<file path="src/rtl/pipe_pkg.sv">
// Shared ID/EX pipeline types: register/operand widths, the captured record,
// the per-edge stage action and the load-use hazard predicate.
package pipe_pkg;

  localparam int unsigned REG_AW = 6;
  localparam int unsigned DATA_W = 32;
  localparam int unsigned CTRL_W = 8;

  localparam logic [REG_AW-1:0] NULL_REG = '0;

  typedef struct packed {
    logic [REG_AW-1:0] ra;
    logic [REG_AW-1:0] rb;
    logic [REG_AW-1:0] rf;
    logic [DATA_W-1:0] op_a;
    logic [DATA_W-1:0] op_b;
    logic [CTRL_W-1:0] ctrl;
    logic              reg_write;
    logic              mem_read;
  } id_ex_t;

  typedef enum logic [1:0] {
    ACT_CAPTURE,
    ACT_HOLD,
    ACT_BUBBLE
  } stage_act_t;

  // Register 0 is hardwired to zero, so a load targeting it is never a hazard.
  function automatic logic is_load_use(
    input logic              valid_ex,
    input logic              mem_read_ex,
    input logic              reg_write_ex,
    input logic              in_valid,
    input logic [REG_AW-1:0] ra_id,
    input logic [REG_AW-1:0] rb_id,
    input logic [REG_AW-1:0] rf_ex
  );
    return valid_ex & mem_read_ex & reg_write_ex & in_valid &
           (rf_ex != NULL_REG) & ((ra_id == rf_ex) | (rb_id == rf_ex));
  endfunction

endpackage

</file>
<file path="src/rtl/sat_counter.sv">
// Up-counter that increments on enable and sticks at all-ones.
module sat_counter #(
  parameter int unsigned W = 16
) (
  input  logic         clk,
  input  logic         rst_n,
  input  logic         en,
  output logic [W-1:0] count
);

  always_ff @(posedge clk or negedge rst_n) begin
    if (!rst_n) begin
      count <= '0;
    end else if (en && (count != '1)) begin
      count <= count + 1'b1;
    end
  end

endmodule

</file>
<file path="src/rtl/id_ex_stage.sv">
// ID/EX pipeline register with load-use bubble insertion, EX-busy hold,
// IF/ID stall request and a saturating bubble counter.
module id_ex_stage
  import pipe_pkg::*;
#(
  parameter int unsigned CNT_W = 16
) (
  input  logic              clk,
  input  logic              rst_n,
  input  logic              in_valid,
  input  logic [REG_AW-1:0] ra_id,
  input  logic [REG_AW-1:0] rb_id,
  input  logic [REG_AW-1:0] rf_id,
  input  logic [DATA_W-1:0] op_a_id,
  input  logic [DATA_W-1:0] op_b_id,
  input  logic [CTRL_W-1:0] ctrl_id,
  input  logic              reg_write_id,
  input  logic              mem_read_id,
  input  logic              flush,
  input  logic              ex_busy,
  output logic              valid_ex,
  output logic [REG_AW-1:0] ra_ex,
  output logic [REG_AW-1:0] rb_ex,
  output logic [REG_AW-1:0] rf_ex,
  output logic [DATA_W-1:0] op_a_ex,
  output logic [DATA_W-1:0] op_b_ex,
  output logic [CTRL_W-1:0] ctrl_ex,
  output logic              reg_write_ex,
  output logic              mem_read_ex,
  output logic              stall_if_id,
  output logic [CNT_W-1:0]  bubble_count
);

  id_ex_t     stage_q;
  id_ex_t     incoming;
  logic       valid_q;
  logic       load_use;
  stage_act_t act;

  assign load_use = is_load_use(valid_q, stage_q.mem_read, stage_q.reg_write,
                                in_valid, ra_id, rb_id, stage_q.rf);

  assign stall_if_id = ~flush & (ex_busy | load_use);

  // Flush outranks hold, hold outranks the hazard (re-checked once EX frees up).
  always_comb begin
    act = ACT_CAPTURE;
    if (flush) begin
      act = ACT_BUBBLE;
    end else if (ex_busy) begin
      act = ACT_HOLD;
    end else if (load_use) begin
      act = ACT_BUBBLE;
    end
  end

  always_comb begin
    incoming           = '0;
    incoming.ra        = ra_id;
    incoming.rb        = rb_id;
    incoming.rf        = rf_id;
    incoming.op_a      = op_a_id;
    incoming.op_b      = op_b_id;
    incoming.ctrl      = ctrl_id;
    incoming.reg_write = reg_write_id;
    incoming.mem_read  = mem_read_id;
  end

  always_ff @(posedge clk or negedge rst_n) begin
    if (!rst_n) begin
      valid_q <= 1'b0;
      stage_q <= '0;
    end else begin
      case (act)
        ACT_BUBBLE: begin
          valid_q <= 1'b0;
          stage_q <= '0;
        end
        ACT_HOLD: begin
          valid_q <= valid_q;
          stage_q <= stage_q;
        end
        default: begin
          valid_q <= in_valid;
          stage_q <= in_valid ? incoming : '0;
        end
      endcase
    end
  end

  sat_counter #(.W(CNT_W)) u_bubble_cnt (
    .clk   (clk),
    .rst_n (rst_n),
    .en    (act == ACT_BUBBLE),
    .count (bubble_count)
  );

  assign valid_ex     = valid_q;
  assign ra_ex        = stage_q.ra;
  assign rb_ex        = stage_q.rb;
  assign rf_ex        = stage_q.rf;
  assign op_a_ex      = stage_q.op_a;
  assign op_b_ex      = stage_q.op_b;
  assign ctrl_ex      = stage_q.ctrl;
  assign reg_write_ex = stage_q.reg_write & valid_q;
  assign mem_read_ex  = stage_q.mem_read & valid_q;

endmodule

</file>
<file path="config.mk">
export PLATFORM = asap7
export DESIGN_NAME = id_ex_stage
export DESIGN_NICKNAME = d
export VERILOG_FILES = /design/src/rtl/pipe_pkg.sv /design/src/rtl/sat_counter.sv /design/src/rtl/id_ex_stage.sv
export SDC_FILE = /design/constraint.sdc
export NUM_CORES = 1
export LEC_CHECK = 0
export BUFFER_PORTS_ARGS = -buffer_cell BUFx2_ASAP7_75t_R
export CAP_MARGIN = 20
export CELL_PAD_IN_SITES_DETAIL_PLACEMENT = 1
export CELL_PAD_IN_SITES_GLOBAL_PLACEMENT = 2
export CORE_ASPECT_RATIO = 0.9
export CORE_UTILIZATION = 36
export CORNER = BC
export DETAILED_ROUTE_END_ITERATION = 10
export PLACE_DENSITY = 0.88
export REMOVE_ABC_BUFFERS = 1
export SLEW_MARGIN = 30
export SYNTH_ARGS = -nofsm -noshare
export SYNTH_HDL_FRONTEND = slang
export SYNTH_SLANG_ARGS = --single-unit
</file>
<file path="constraint.sdc">
# times in ps, capacitances in fF
create_clock -name clk -period 445 [get_ports clk]
set_clock_uncertainty 15 [all_clocks]
set_input_delay 44.5 -clock clk [delete_from_list [all_inputs] [get_ports clk]]
set_output_delay 44.5 -clock clk [all_outputs]
set_load 1 [all_outputs]
</file>
# Word level (Yosys, flattened, before mapping)
# Cells that the tools add are included.
# op_classes
n_addsub	1
multipliers	0
div	0
magnitude_cmp	0
eq_ne	5
shifts	0
mux	6
bitwise	10
n_reduce_logical	2
# ops
cell	count
$pmux 92 s2	1
$mux 92	1
$add 16x1->16 const B	1
$ne 16x16->1 const B	1
$eq 6x6->1	2
$and 1x1->1	7
$mux 2	3
$reduce_bool 6->1	1
$eq 2x1->1 const B	1
$eq 2x2->1 const B	1
$or 1x1->1	2
$pmux 1 s2	1
$logic_and 1x1->1	1
$not 1->1	1
# totals
register_bits	109
latch_bits	0
ram_bits	0
romBits	0
out_inout_bits	110
word_cells	34
n_memories	0

# Longest topological paths before layout
# Gate-level depths: netlist of run 1.
# logic_depth
word_depth	10
ltp_mapped	8
ltp_nobuf	6

# Cells and area by module
# A second synthesis of run 1 with hierarchy kept.
# hier_totals
cells_unflattened	943
area_unflattened_um2	140.026
# by_module_without_submodules
mod	n_inst	cells_per_inst	area_per_inst_um2	seq_area_each_um2
id_ex_stage	1	863	127.852	35.254
sat_counter	1	80	12.174	6.065

# Worst setup path before layout of run 1
# OpenSTA, ideal clock, no wires.
# synth_timing
path_kind	reg2reg
startpoint	reg u_bubble_cnt.count[0]
endpoint	reg u_bubble_cnt.count[4]
setup_ps	15.2
t_arrival_ps	227.8
required_time_ps	414.8
slack_ps	187.0
stages_incl_launch_ff	8
period_less_slack_ps	258.0
cell_sequence	DFFASRHQNx1 OR5x1 OR3x2 OR4x2 NOR3x2 BUFx6f OR3x1 XNOR2x1
# synth_between
elab_chain_len	2
# synth_lines
element	line	rtl
start, declared	sat_counter.sv:8	output logic [W-1:0] count
start signal, assigned	sat_counter.sv:15	count <= count + 1'b1;
branches (longest 2 deep; another with $add 16x1->16)	--	
# Several ways; the timed one is not identified.
# A chain may end at the register's enable or synchronous reset.

# Final worst setup path of run 1
# layout_timing
startpoint	reg stage_q (netlist bit rf_ex[5])
endpoint	out stall_if_id
# layout_between
elab_chain_len	5
# layout_lines
element	line	rtl
start, declared	id_ex_stage.sv:34	id_ex_t stage_q;
start signal, assigned	id_ex_stage.sv:81	stage_q <= stage_q;
start signal, assigned	id_ex_stage.sv:85	stage_q <= in_valid ? incoming : '0;
$eq 6x6->1 or $reduce_bool 6->1 (tied branches)	pipe_pkg.sv:39	(rf_ex != NULL_REG) & ((ra_id == rf_ex) | (rb_id == rf_ex));
$or 1x1->1 or $and 1x1->1 (tied branches)	pipe_pkg.sv:39, pipe_pkg.sv:38	
$and 1x1->1 *	pipe_pkg.sv:39	
$or 1x1->1 *	id_ex_stage.sv:43	assign stall_if_id = ~flush & (ex_busy | load_use);
$and 1x1->1 *	id_ex_stage.sv:43	
end, declared	id_ex_stage.sv:30	output logic stall_if_id,
# Every way passes the cells marked *; elsewhere a longest branch is shown, timed or not.

==> results of run 1 <==
cell type report:
cell class / instances / share of cell area
Sequential cell: 109 / 0.368
Multi-Input combinational cell: 349 / 0.299
Timing Repair Buffer: 298 / 0.196
Inverter: 111 / 0.0433
Tie cell: 109 / 0.0424
Tap cell: 110 / 0.0285
Clock inverter: 6 / 0.0135
Clock buffer: 10 / 0.00882
sequential cells by signal, summed over array words and instances (netlist names):
name and cells:
rf_ex 6, op_a_ex 32, op_b_ex 32, valid_ex 1
ctrl_ex 8, stage_q 2, u_bubble_cnt.count 16, ra_ex 6
rb_ex 6
routing by layer:
| metal | up-vias | track usage | share of wire |
|---|---|---|---|
| M7 | - | 0 | 0 |
| M6 | 0 | 0 | 0 |
| M5 | 0 | 0.0249 | 0.043 |
| M4 | 107 | 0.0369 | 0.12 |
| M3 | 439 | 0.157 | 0.44 |
| M2 | 3610 | 0.202 | 0.40 |
| M1 | 2557 | - | - |
kinds of logic (layout without fill, tap and decap cells):
kind of cell / after synthesis / in the layout
buf+inv: 243 / 425
flops: 109 / 109
xor+xnor: 25 / 25
compound gates: 100 / 100
other cells: 1 / 109
simple gates: 224 / 224
worst register-to-register path, delay by kind of cell, from the launching register on:
family,cells,stage delay [ps]
AO/OA/AOI/OAI,3,50
flip-flops,1,59
XOR/XNOR,1,30
AND/OR/NAND/NOR,2,101
buffers and inverters,1,27
path summary, 6_finish.rpt:
| kind | slack [ps] | depth (start not counted) | end | from |
|---|---|---|---|---|
| worst max register to register | 159 | 7 | ctrl_ex[7]$_DFFE_PN0N_ | rf_ex[5]$_DFFE_PN0N_ |
| worst max-delay path | 155 | 6 | stall_if_id | rf_ex[5]$_DFFE_PN0N_ |
| worst min register to register | 32 | 1 | u_bubble_cnt.count[15]$_DFFE_PN0P_ | u_bubble_cnt.count[15]$_DFFE_PN0P_ |
| worst min-delay path | -5 | 1 | u_bubble_cnt.count[3]$_DFFE_PN0P_ | rst_n |
| max in group asynchronous | 321 | 2 | op_a_ex[10]$_DFFE_PN0N_ | rst_n |
| min in group clk | 2 | 3 | op_b_ex[9]$_DFFE_PN0N_ | op_b_id[9] |
through the flow:
stage	instances	TNS (ps)	util	instance area (um^2)	hold WS (ps)
6_report	1102	0	0.457	112	-4.50
5_1_grt	1102	0	0.457	112	0.349
4_1_cts	1097	0	0.455	112	0.107
3_5_place_dp	1002	0	0.421	104	31.2
3_3_place_gp	1002	0	0.421	104	29.7
2_1_floorplan	678	-7954	-	84.5	12.6
cells in the final DEF (no fill, tap or decap), types with 2 or more instances in the layout:
cell type / instances
OR3x1: 3
OR5x1: 5
AO21x1: 93
TIEHIx1: 109
NAND2x1: 2
BUFx2: 291
DFFASRHQNx1: 109
OA21x2: 2
OR4x2: 6
AND3x1: 91
XNOR2x1: 9
NOR2x1: 4
AOI21x1: 2
AND4x1: 3
INVx1: 110
AND2x2: 95
BUFx6f: 4
OR3x2: 6
OR3x4: 4
XNOR2x2: 4
BUFx4: 9
XOR2x2: 12
BUFx3: 4
CKINVDCx5p33: 2
INVx5: 2
power by group through the flow:
stage	Clock, mW	Combinational [mW]	Sequential (mW)
floorplan	0	0.149	0.330
global placement	0	0.233	0.333
detailed placement	0	0.234	0.334
CTS	0.216	0.251	0.326
global route	0.224	0.264	0.328
finish	0.209	0.250	0.326
==> flow_summary.toml, run 1 <==
[status]
status = "finished, violations left"
violations = "hold timing"

[drt]
detail_route.wl_per_cell_um = 2.00
drtIter0Drc = 110
vias = 6713
ant_nets = 0
m2_length_um = 890
drt_wl_total_mm = 2.20
drc = 0
route.m3.wl_um = 961
drt-vias-per-instance = 6.09
firstDrtPassIters = 4
wl_m4_um = 256

[layout]
drive_gt1_frac = 0.451
nets = 1084
syn_to_final_growth_pct = 25.5
register_area_um2 = 41.3
n_fill_cell = 1741
diodes = 0
multiInputGateArea_um2 = 33.6

[floorplanning]
die_area_um2 = 316
rows = 55
core_area_um2 = 246
start_util = 0.364
io-pin-count = 207
die_x_um = 18.6
die_h_um = 17.0

[timing]
tightest_slew_ps = 180
finalSetupViolCount = 0
fin_ws_ps = 155
rsz0062_at_grt = "false"
fin_crit_sh = 0.652
min_period_ps = 290
max_slew_margin = 0.438
max_clock_freq_mhz = 3450
slew_viol_final = 0
hold_violations = 4
hold_ws_ps = -4.50

[global_route]
grt_pass1_vias = 6514
grt_usage = 0.0850
grt_remaining_overflow = 0
grt_max_degree = 84
grt_pass1_wl_mm = 3.41

[power_and_ir_drop]
finalPower_uw = 785
internal_power_uw = 499
ir_drop_mv = 4.79
p_per_area_nw_per_um2 = 6980
leakagePower_nw = 55.4
p_comb_frac = 0.319
p_seq_frac = 0.415
p_clk_frac = 0.266
switchingPower_uw = 285
switching_share = 0.364

[synthesis]
syn_avg_cell_area_um2 = 0.128
synth_xor_area_frac = 0.0462
synth_ff_type = "DFFASRHQNx1"
synth_compound_area_frac = 0.0998
syn_inst = 702
synthSimpleGateAreaFrac = 0.229
yosysTopAreaCellShare = 0.461
ys_seq_area_frac = 0.461
synth_comb_area_leader = "simple AND/OR/NAND/NOR gates"
ys_top_cells_by_area = "DFFASRHQNx1, BUFx2, AND2x2, AO21x1, AND3x1"
synthArstFlopShare = 1.00
ys_warn_count = 1
synth.largest_area_cell = "DFFASRHQNx1"
synthMostInstantiatedCell = "BUFx2"
synth_cell_types = 29
yosys-top-cells-count = "BUFx2, INVx1, DFFASRHQNx1"
ys_ff_latch = 109
synth_area_um2 = 89.5
synth_fa_ha_area_frac = 0

[worst_setup_path]
critPathTopFamily = "flip-flops"
cp-start-kind = "flip-flop"
worst_setup_path_end_kind = "output port"
cp.required_ps = 386
worst-path-buf-inv = 1
slowest_stage = "DFFASRHQNx1"
worstPathCellList = "XOR2x2 > AND4x1 > AO22x1 > AO21x1 > AND2x2 > BUFx2"
crit_fanout = 4
cpPeakStageDelay_ps = 59
crit_type = "reg -> out"
critPathArrivalTime_ps = 230

[clock_tree]
cts_tree = "built"
clock_path_buffers = 2
cts_resized = 0
cts_setup_buffers = 0
root_buffer = "BUFx4"
clk_latency_ps = 53
htree_levels = 3
clock_sinks = 109
numCtsBuffers = 9
hold_buffers = 79
clk_pin_slew_ps = 27

[placement]
io_buffers = 206
place_hpwl_mm = 1.52
post-place-ws_ps = 172
gp_congestion = 0.545

[hold_path]
hold_class = "in -> async"

[run]
cap_violations = 0
No activity file was read; power rests on OpenSTA's default activity.
==> run 2, diff against run 1 <==
CORE_UTILIZATION = 33   (was 36)
PLACE_DENSITY = 0.82   (was 0.88)
clock period = 303 ps   (was 445 ps; I/O delays follow)
==> run 2 against run 1 <==
  * The flow now finishes without violations
  * Sequential share of layout area shrank 2.3 points
  * Setup slack got worse by 150 ps
  * Worst hold slack gained 6.6 ps
  * Combinational power rose by 61%
  * Clock-buffer cell count is 1 lower
  * Register-to-register slack worse by 150 ps
==> flow_summary.toml, run 2 (synthesis gave the netlist of run 1 again) <==
[status]
status = "finished clean"

[layout]
final_cell_mix = "BUFx2, INVx1, DFFASRHQNx1, TIEHIx1, AND2x2"
fin_area_um2 = 120
diodes = 0
nets = 1188
n_fill_cell = 1870
drive_gt1_frac = 0.502
syn_to_final_growth_pct = 33.9
layout_commonest_cell = "BUFx2"

[timing]
hold_violations = 0
slew_viol_final = 0
min_period_ps = 295
fin_tns_setup_ps = 0
fin_ws_ps = 7.92
tightest_slew_ps = 169
max_clock_freq_mhz = 3390
hold_ws_ps = 2.13
fin_crit_sh = 0.974
finalSetupViolCount = 0
rsz0062_at_grt = "false"
max_slew_margin = 0.473

[drt]
ant_nets = 0
firstDrtPassIters = 3
drt-vias-per-instance = 5.98
drtIter0Drc = 156
drc = 0
drt_wl_total_mm = 2.32
vias = 7232
detail_route.wl_per_cell_um = 1.92

[floorplanning]
die_area_um2 = 341
die_h_um = 17.6
start_util = 0.336
rows = 57
io-pin-count = 207
die_x_um = 19.4
core_area_um2 = 267

[worst_setup_path]
crit_type = "reg -> reg"
reg2reg_to = "op_a_ex[2]$_DFFE_PN0N_"
critPathCapture = "op_a_ex[2]$_DFFE_PN0N_"
r2r_cells = 7
crit_cells = 7
cp-startpoint = "rf_ex[5]$_DFFE_PN0N_"
crit_fanout = 92
reg2reg_slack_ps = 8
slowest_stage = "DFFASRHQNx1"
cp-start-kind = "flip-flop"
worst-path-buf-inv = 1
r2r_start = "rf_ex[5]$_DFFE_PN0N_"
cpPeakStageDelay_ps = 56
critPathArrivalTime_ps = 328
cp.required_ps = 336
worstPathCellList = "XOR2x2 > AND4x1 > AO22x1 > AO21x1 > AOI21x1 > BUFx24 > AND2x2"
critPathTopFamily = "simple AND/OR/NAND/NOR gates"
worst_setup_path_end_kind = "flip-flop"

[global_route]
grt_pass1_wl_mm = 3.56
grt_pass1_vias = 6978
grt_max_degree = 93
grt_remaining_overflow = 0
grt_usage = 0.0825

[placement]
post-place-ws_ps = 36.5
io_buffers = 206
placed_cell_area_um2 = 104
gp_congestion = 0.539
place_hpwl_mm = 1.51

[power_and_ir_drop]
ir_drop_mv = 3.04
finalPower_mw = 1.17
leakagePower_nw = 60.2
p_per_area_nw_per_um2 = 9770

[clock_tree]
root_buffer = "BUFx4"
cts_tree = "built"
htree_levels = 3
clk_pin_slew_ps = 25
clk_latency_ps = 52
clock_sinks = 109
numCtsBuffers = 9
cts_setup_buffers = 0
clock_path_buffers = 2

[run]
cap_violations = 0

[hold_path]
worstHoldPathCells = 4
hold_class = "in -> reg"
-- run 2: per-stage QoR --
step	cells	utilization
floorplan	678	-
global placement	1009	0.391
detailed placement	1009	0.391
CTS	1206	0.449
global route	1209	0.449
finish	1209	0.449
-- run 2: worst min path at each step --
stage / start / to / slack [ps]
after CTS: rb_id[1] / rb_ex[1]$_DFFE_PN0N_ / 0.2
after detailed placement: rst_n / op_b_ex[26]$_DFFE_PN0N_ / 23
after global placement: rst_n / op_b_ex[26]$_DFFE_PN0N_ / 23
after floorplan: rst_n / ctrl_ex[0]$_DFFE_PN0N_ / -2
final: rb_id[3] / rb_ex[3]$_DFFE_PN0N_ / 2
after global routing: ra_id[2] / ra_ex[2]$_DFFE_PN0N_ / 0.2
-- run 2: repair_timing --
action,CTS,global route
hold buffers,182,3
endpoints found under the hold margin,106,7
resized for setup,0,0
-- run 2: final cells by class --
class                   count  area [um^2]  area share
flip-flops and latches    109         41.3       0.345
multi-input cells         349         33.6       0.281
repair buffers            402         30.0       0.250
inverters                 111         4.87      0.0406
tie cells                 109         4.77      0.0398
well taps                 114         3.32      0.0277
clock inverters             6         1.05     0.00876
clock buffers               9        0.919     0.00766
-- run 2: power breakdown --
| part | leakage, nW | switching, mW | internal, mW |
|---|---|---|---|
| combinational | 47.2 | 0.183 | 0.220 |
| sequential | 11.8 | 0.0358 | 0.440 |
| clock | 1.19 | 0.203 | 0.0897 |
-- run 2: routing by layer --
layer | part of all wire | track usage | vias up | routed length [um]
M6 | 0 | 0 | 0 | 0
M1 | - | - | 2768 | -
M7 | 0 | 0 | - | 0
M2 | 0.40 | 0.188 | 3904 | 920
M5 | 0.033 | 0.0201 | 0 | 77
M4 | 0.11 | 0.0395 | 102 | 267
M3 | 0.45 | 0.158 | 458 | 1060
-- run 2: tightest hold or removal path, delay by kind of cell --
kind                   cells  cell delay (ps)
AOI/OAI and AO/OA          1               15
buffers and inverters      2               25
and+or+nand+nor            1               13
==> run 3, diff against run 2 <==
ABC_AREA = 1   (was not set)
CORE_ASPECT_RATIO = not set   (was 0.9)
CORE_UTILIZATION = 35   (was 33)
PLACE_DENSITY = 0.83   (was 0.82)
==> run 3 against run 2 <==
  * Utilization grew 1.0 points
  * Synthesized cell count is 7.0% higher
  * Fmax up 9.4%
  * Sequential cell count is the same
  * Via count increased by 0.83%
  * Global-route usage shrank 0.28 points
  * Final cell count grew 5.5%
  * Clock-buffer cell count grew 3
  * Critical path type unchanged
  * Register-to-register slack gained 25 ps
  * Setup slack better by 25 ps
==> flow_summary.toml, run 3 <==
[placement]
post-place-ws_ps = 42.9
io_buffers = 206
place_hpwl_mm = 1.59
post-place-cells = 1080
placed_cell_area_um2 = 116
gp_congestion = 0.544

[timing]
hold_violations = 0
max_slew_margin = 0.650
tightest_slew_ps = 112
hold_ws_ps = 1.17
rsz0062_at_grt = "false"
slew_viol_final = 0
fin_ws_ps = 33.4
finalSetupViolCount = 0
fin_crit_sh = 0.890
max_clock_freq_mhz = 3710
min_period_ps = 270

[drt]
drc = 0
ant_nets = 0
detail_route.wl_per_cell_um = 1.81
drtIter0Drc = 115
drt-vias-per-instance = 5.72
firstDrtPassIters = 4
vias = 7292
drt_wl_total_mm = 2.31

[clock_tree]
clock_sinks = 109
cts_tree = "built"
root_buffer = "BUFx4"
clock_path_buffers = 2
clk_pin_slew_ps = 24
cts_setup_buffers = 0
clk_latency_ps = 52
numCtsBuffers = 9
htree_levels = 3
hold_buffers = 177
cts_resized = 0

[worst_setup_path]
cpPeakStageDelay_ps = 59
cp-start-kind = "flip-flop"
cp.required_ps = 326
worstPathCellList = "XOR2x2 > NAND2x2 > NOR2x1 > NAND2x1 > AOI21x1 > AOI21x1 > AOI21x1 > BUFx24 > NOR2x2"
worst_setup_path_end_kind = "flip-flop"
critPathArrivalTime_ps = 293
crit_fanout = 36
crit_top_cell = "AOI21x1"
slowest_stage = "DFFASRHQNx1"
crit_type = "reg -> reg"

[global_route]
grt_max_degree = 50
grt_pass1_wl_mm = 3.72
grt_pass1_vias = 7482
grt_usage = 0.0797
grt_remaining_overflow = 0

[synthesis]
ys_warn_count = 1
synth_area_um2 = 101
ys_seq_area_frac = 0.408
synth.largest_area_cell = "DFFASRHQNx1"
ys_top_cells_by_area = "DFFASRHQNx1, NOR2x2, NOR2x1, BUFx2, AO21x1"
yosys-top-cells-count = "NOR2x1, BUFx2, INVx1"
syn_inst = 751
ys_ff_latch = 109
synthArstFlopShare = 1.00
yosysTopAreaCellShare = 0.408
syn_avg_cell_area_um2 = 0.135
synth_cell_types = 23
synthMostInstantiatedCell = "NOR2x1"
synth_ff_type = "DFFASRHQNx1"

[floorplanning]
die_x_um = 19.0
core_area_um2 = 284
rows = 62
io-pin-count = 207
start_util = 0.357
die_h_um = 19.0
die_area_um2 = 361

[power_and_ir_drop]
leakagePower_nw = 61.7
ir_drop_mv = 2.69
p_per_area_nw_per_um2 = 8970

[layout]
diodes = 0
final_cell_mix = "BUFx2, NOR2x1, INVx1, DFFASRHQNx1, TIEHIx1"
fin_area_um2 = 130
register_area_um2 = 41.3
n_fill_cell = 1959
nets = 1243
multiInputGateArea_um2 = 43.8
final_core_utilization = 0.459
drive_gt1_frac = 0.463
layoutNonFillerInstCount = 1275
syn_to_final_growth_pct = 28.8
layout_commonest_cell = "BUFx2"

[status]
status = "finished clean"

[hold_path]
hold_class = "in -> async"

[run]
cap_violations = 0
==> run 3: layout make-up <==
type	count	area share
clock buffers	12	0.00950
inverters	114	0.0388
repair buffers	402	0.232
clock inverters	4	0.00280
multi-input cells	401	0.336
flip-flops and latches	109	0.317
tie cells	109	0.0366
well taps	124	0.0277
==> run 3: metal layers <==
metal,global-route usage,up-vias,routed length [um]
M7,0,-,0
M6,0,0,0
M5,0.0301,0,113
M4,0.0277,109,179
M3,0.158,355,1100
M2,0.175,3984,923
M1,-,2844,-
==> run 3: path summary, 6_finish.rpt <==
| check | start | to | slack, ps | depth (start not counted) |
|---|---|---|---|---|
| setup / recovery | rf_ex[3]$_DFFE_PN0N_ | op_b_ex[26]$_DFFE_PN0N_ | 33 | 9 |
| hold / removal | rst_n | ra_ex[4]$_DFFE_PN0N_ | 1 | 4 |
| setup reg to reg | rf_ex[3]$_DFFE_PN0N_ | op_b_ex[26]$_DFFE_PN0N_ | 33 | 9 |
| hold reg to reg | u_bubble_cnt.count[15]$_DFFE_PN0P_ | u_bubble_cnt.count[15]$_DFFE_PN0P_ | 34 | 2 |
| max in group asynchronous | rst_n | op_a_ex[18]$_DFFE_PN0N_ | 231 | 4 |
| min in group clk | rf_id[3] | rf_ex[3]$_DFFE_PN0N_ | 3 | 5 |
==> run 3: kinds of logic after synthesis <==
| kind of cell | share of synthesized area |
|---|---|
| other cells | 0.000432 |
| simple gates | 0.284 |
| compound gates | 0.114 |
| buf+inv | 0.159 |
| xor+xnor | 0.0349 |
| flops | 0.408 |
==> run 3: critical path, delay by kind of cell (launching register included) <==
family,cells,cell delay (ps)
and+or+nand+nor,4,45
DFF,1,59
buffers and inverters,1,33
xor gates and xnor gates,1,30
AOI/OAI and AO/OA,3,45
==> run 3: metrics by stage <==
stage	TNS (ps)	total power, mW
finish	0	1.17
global route	0	1.21
CTS	0	1.18
detailed placement	0	0.836
global placement	0	0.834
floorplan	-160534	0.888
==> run 3: where the power goes <==
| group | internal (mW) | leakage, nW | switching (mW) | total [mW] |
|---|---|---|---|---|
| registers | 0.419 | 11.8 | 0.0331 | 0.452 |
| logic | 0.206 | 48.7 | 0.218 | 0.424 |
| clock network | 0.104 | 1.20 | 0.189 | 0.294 |
| total | 0.729 | 61.7 | 0.441 | 1.17 |
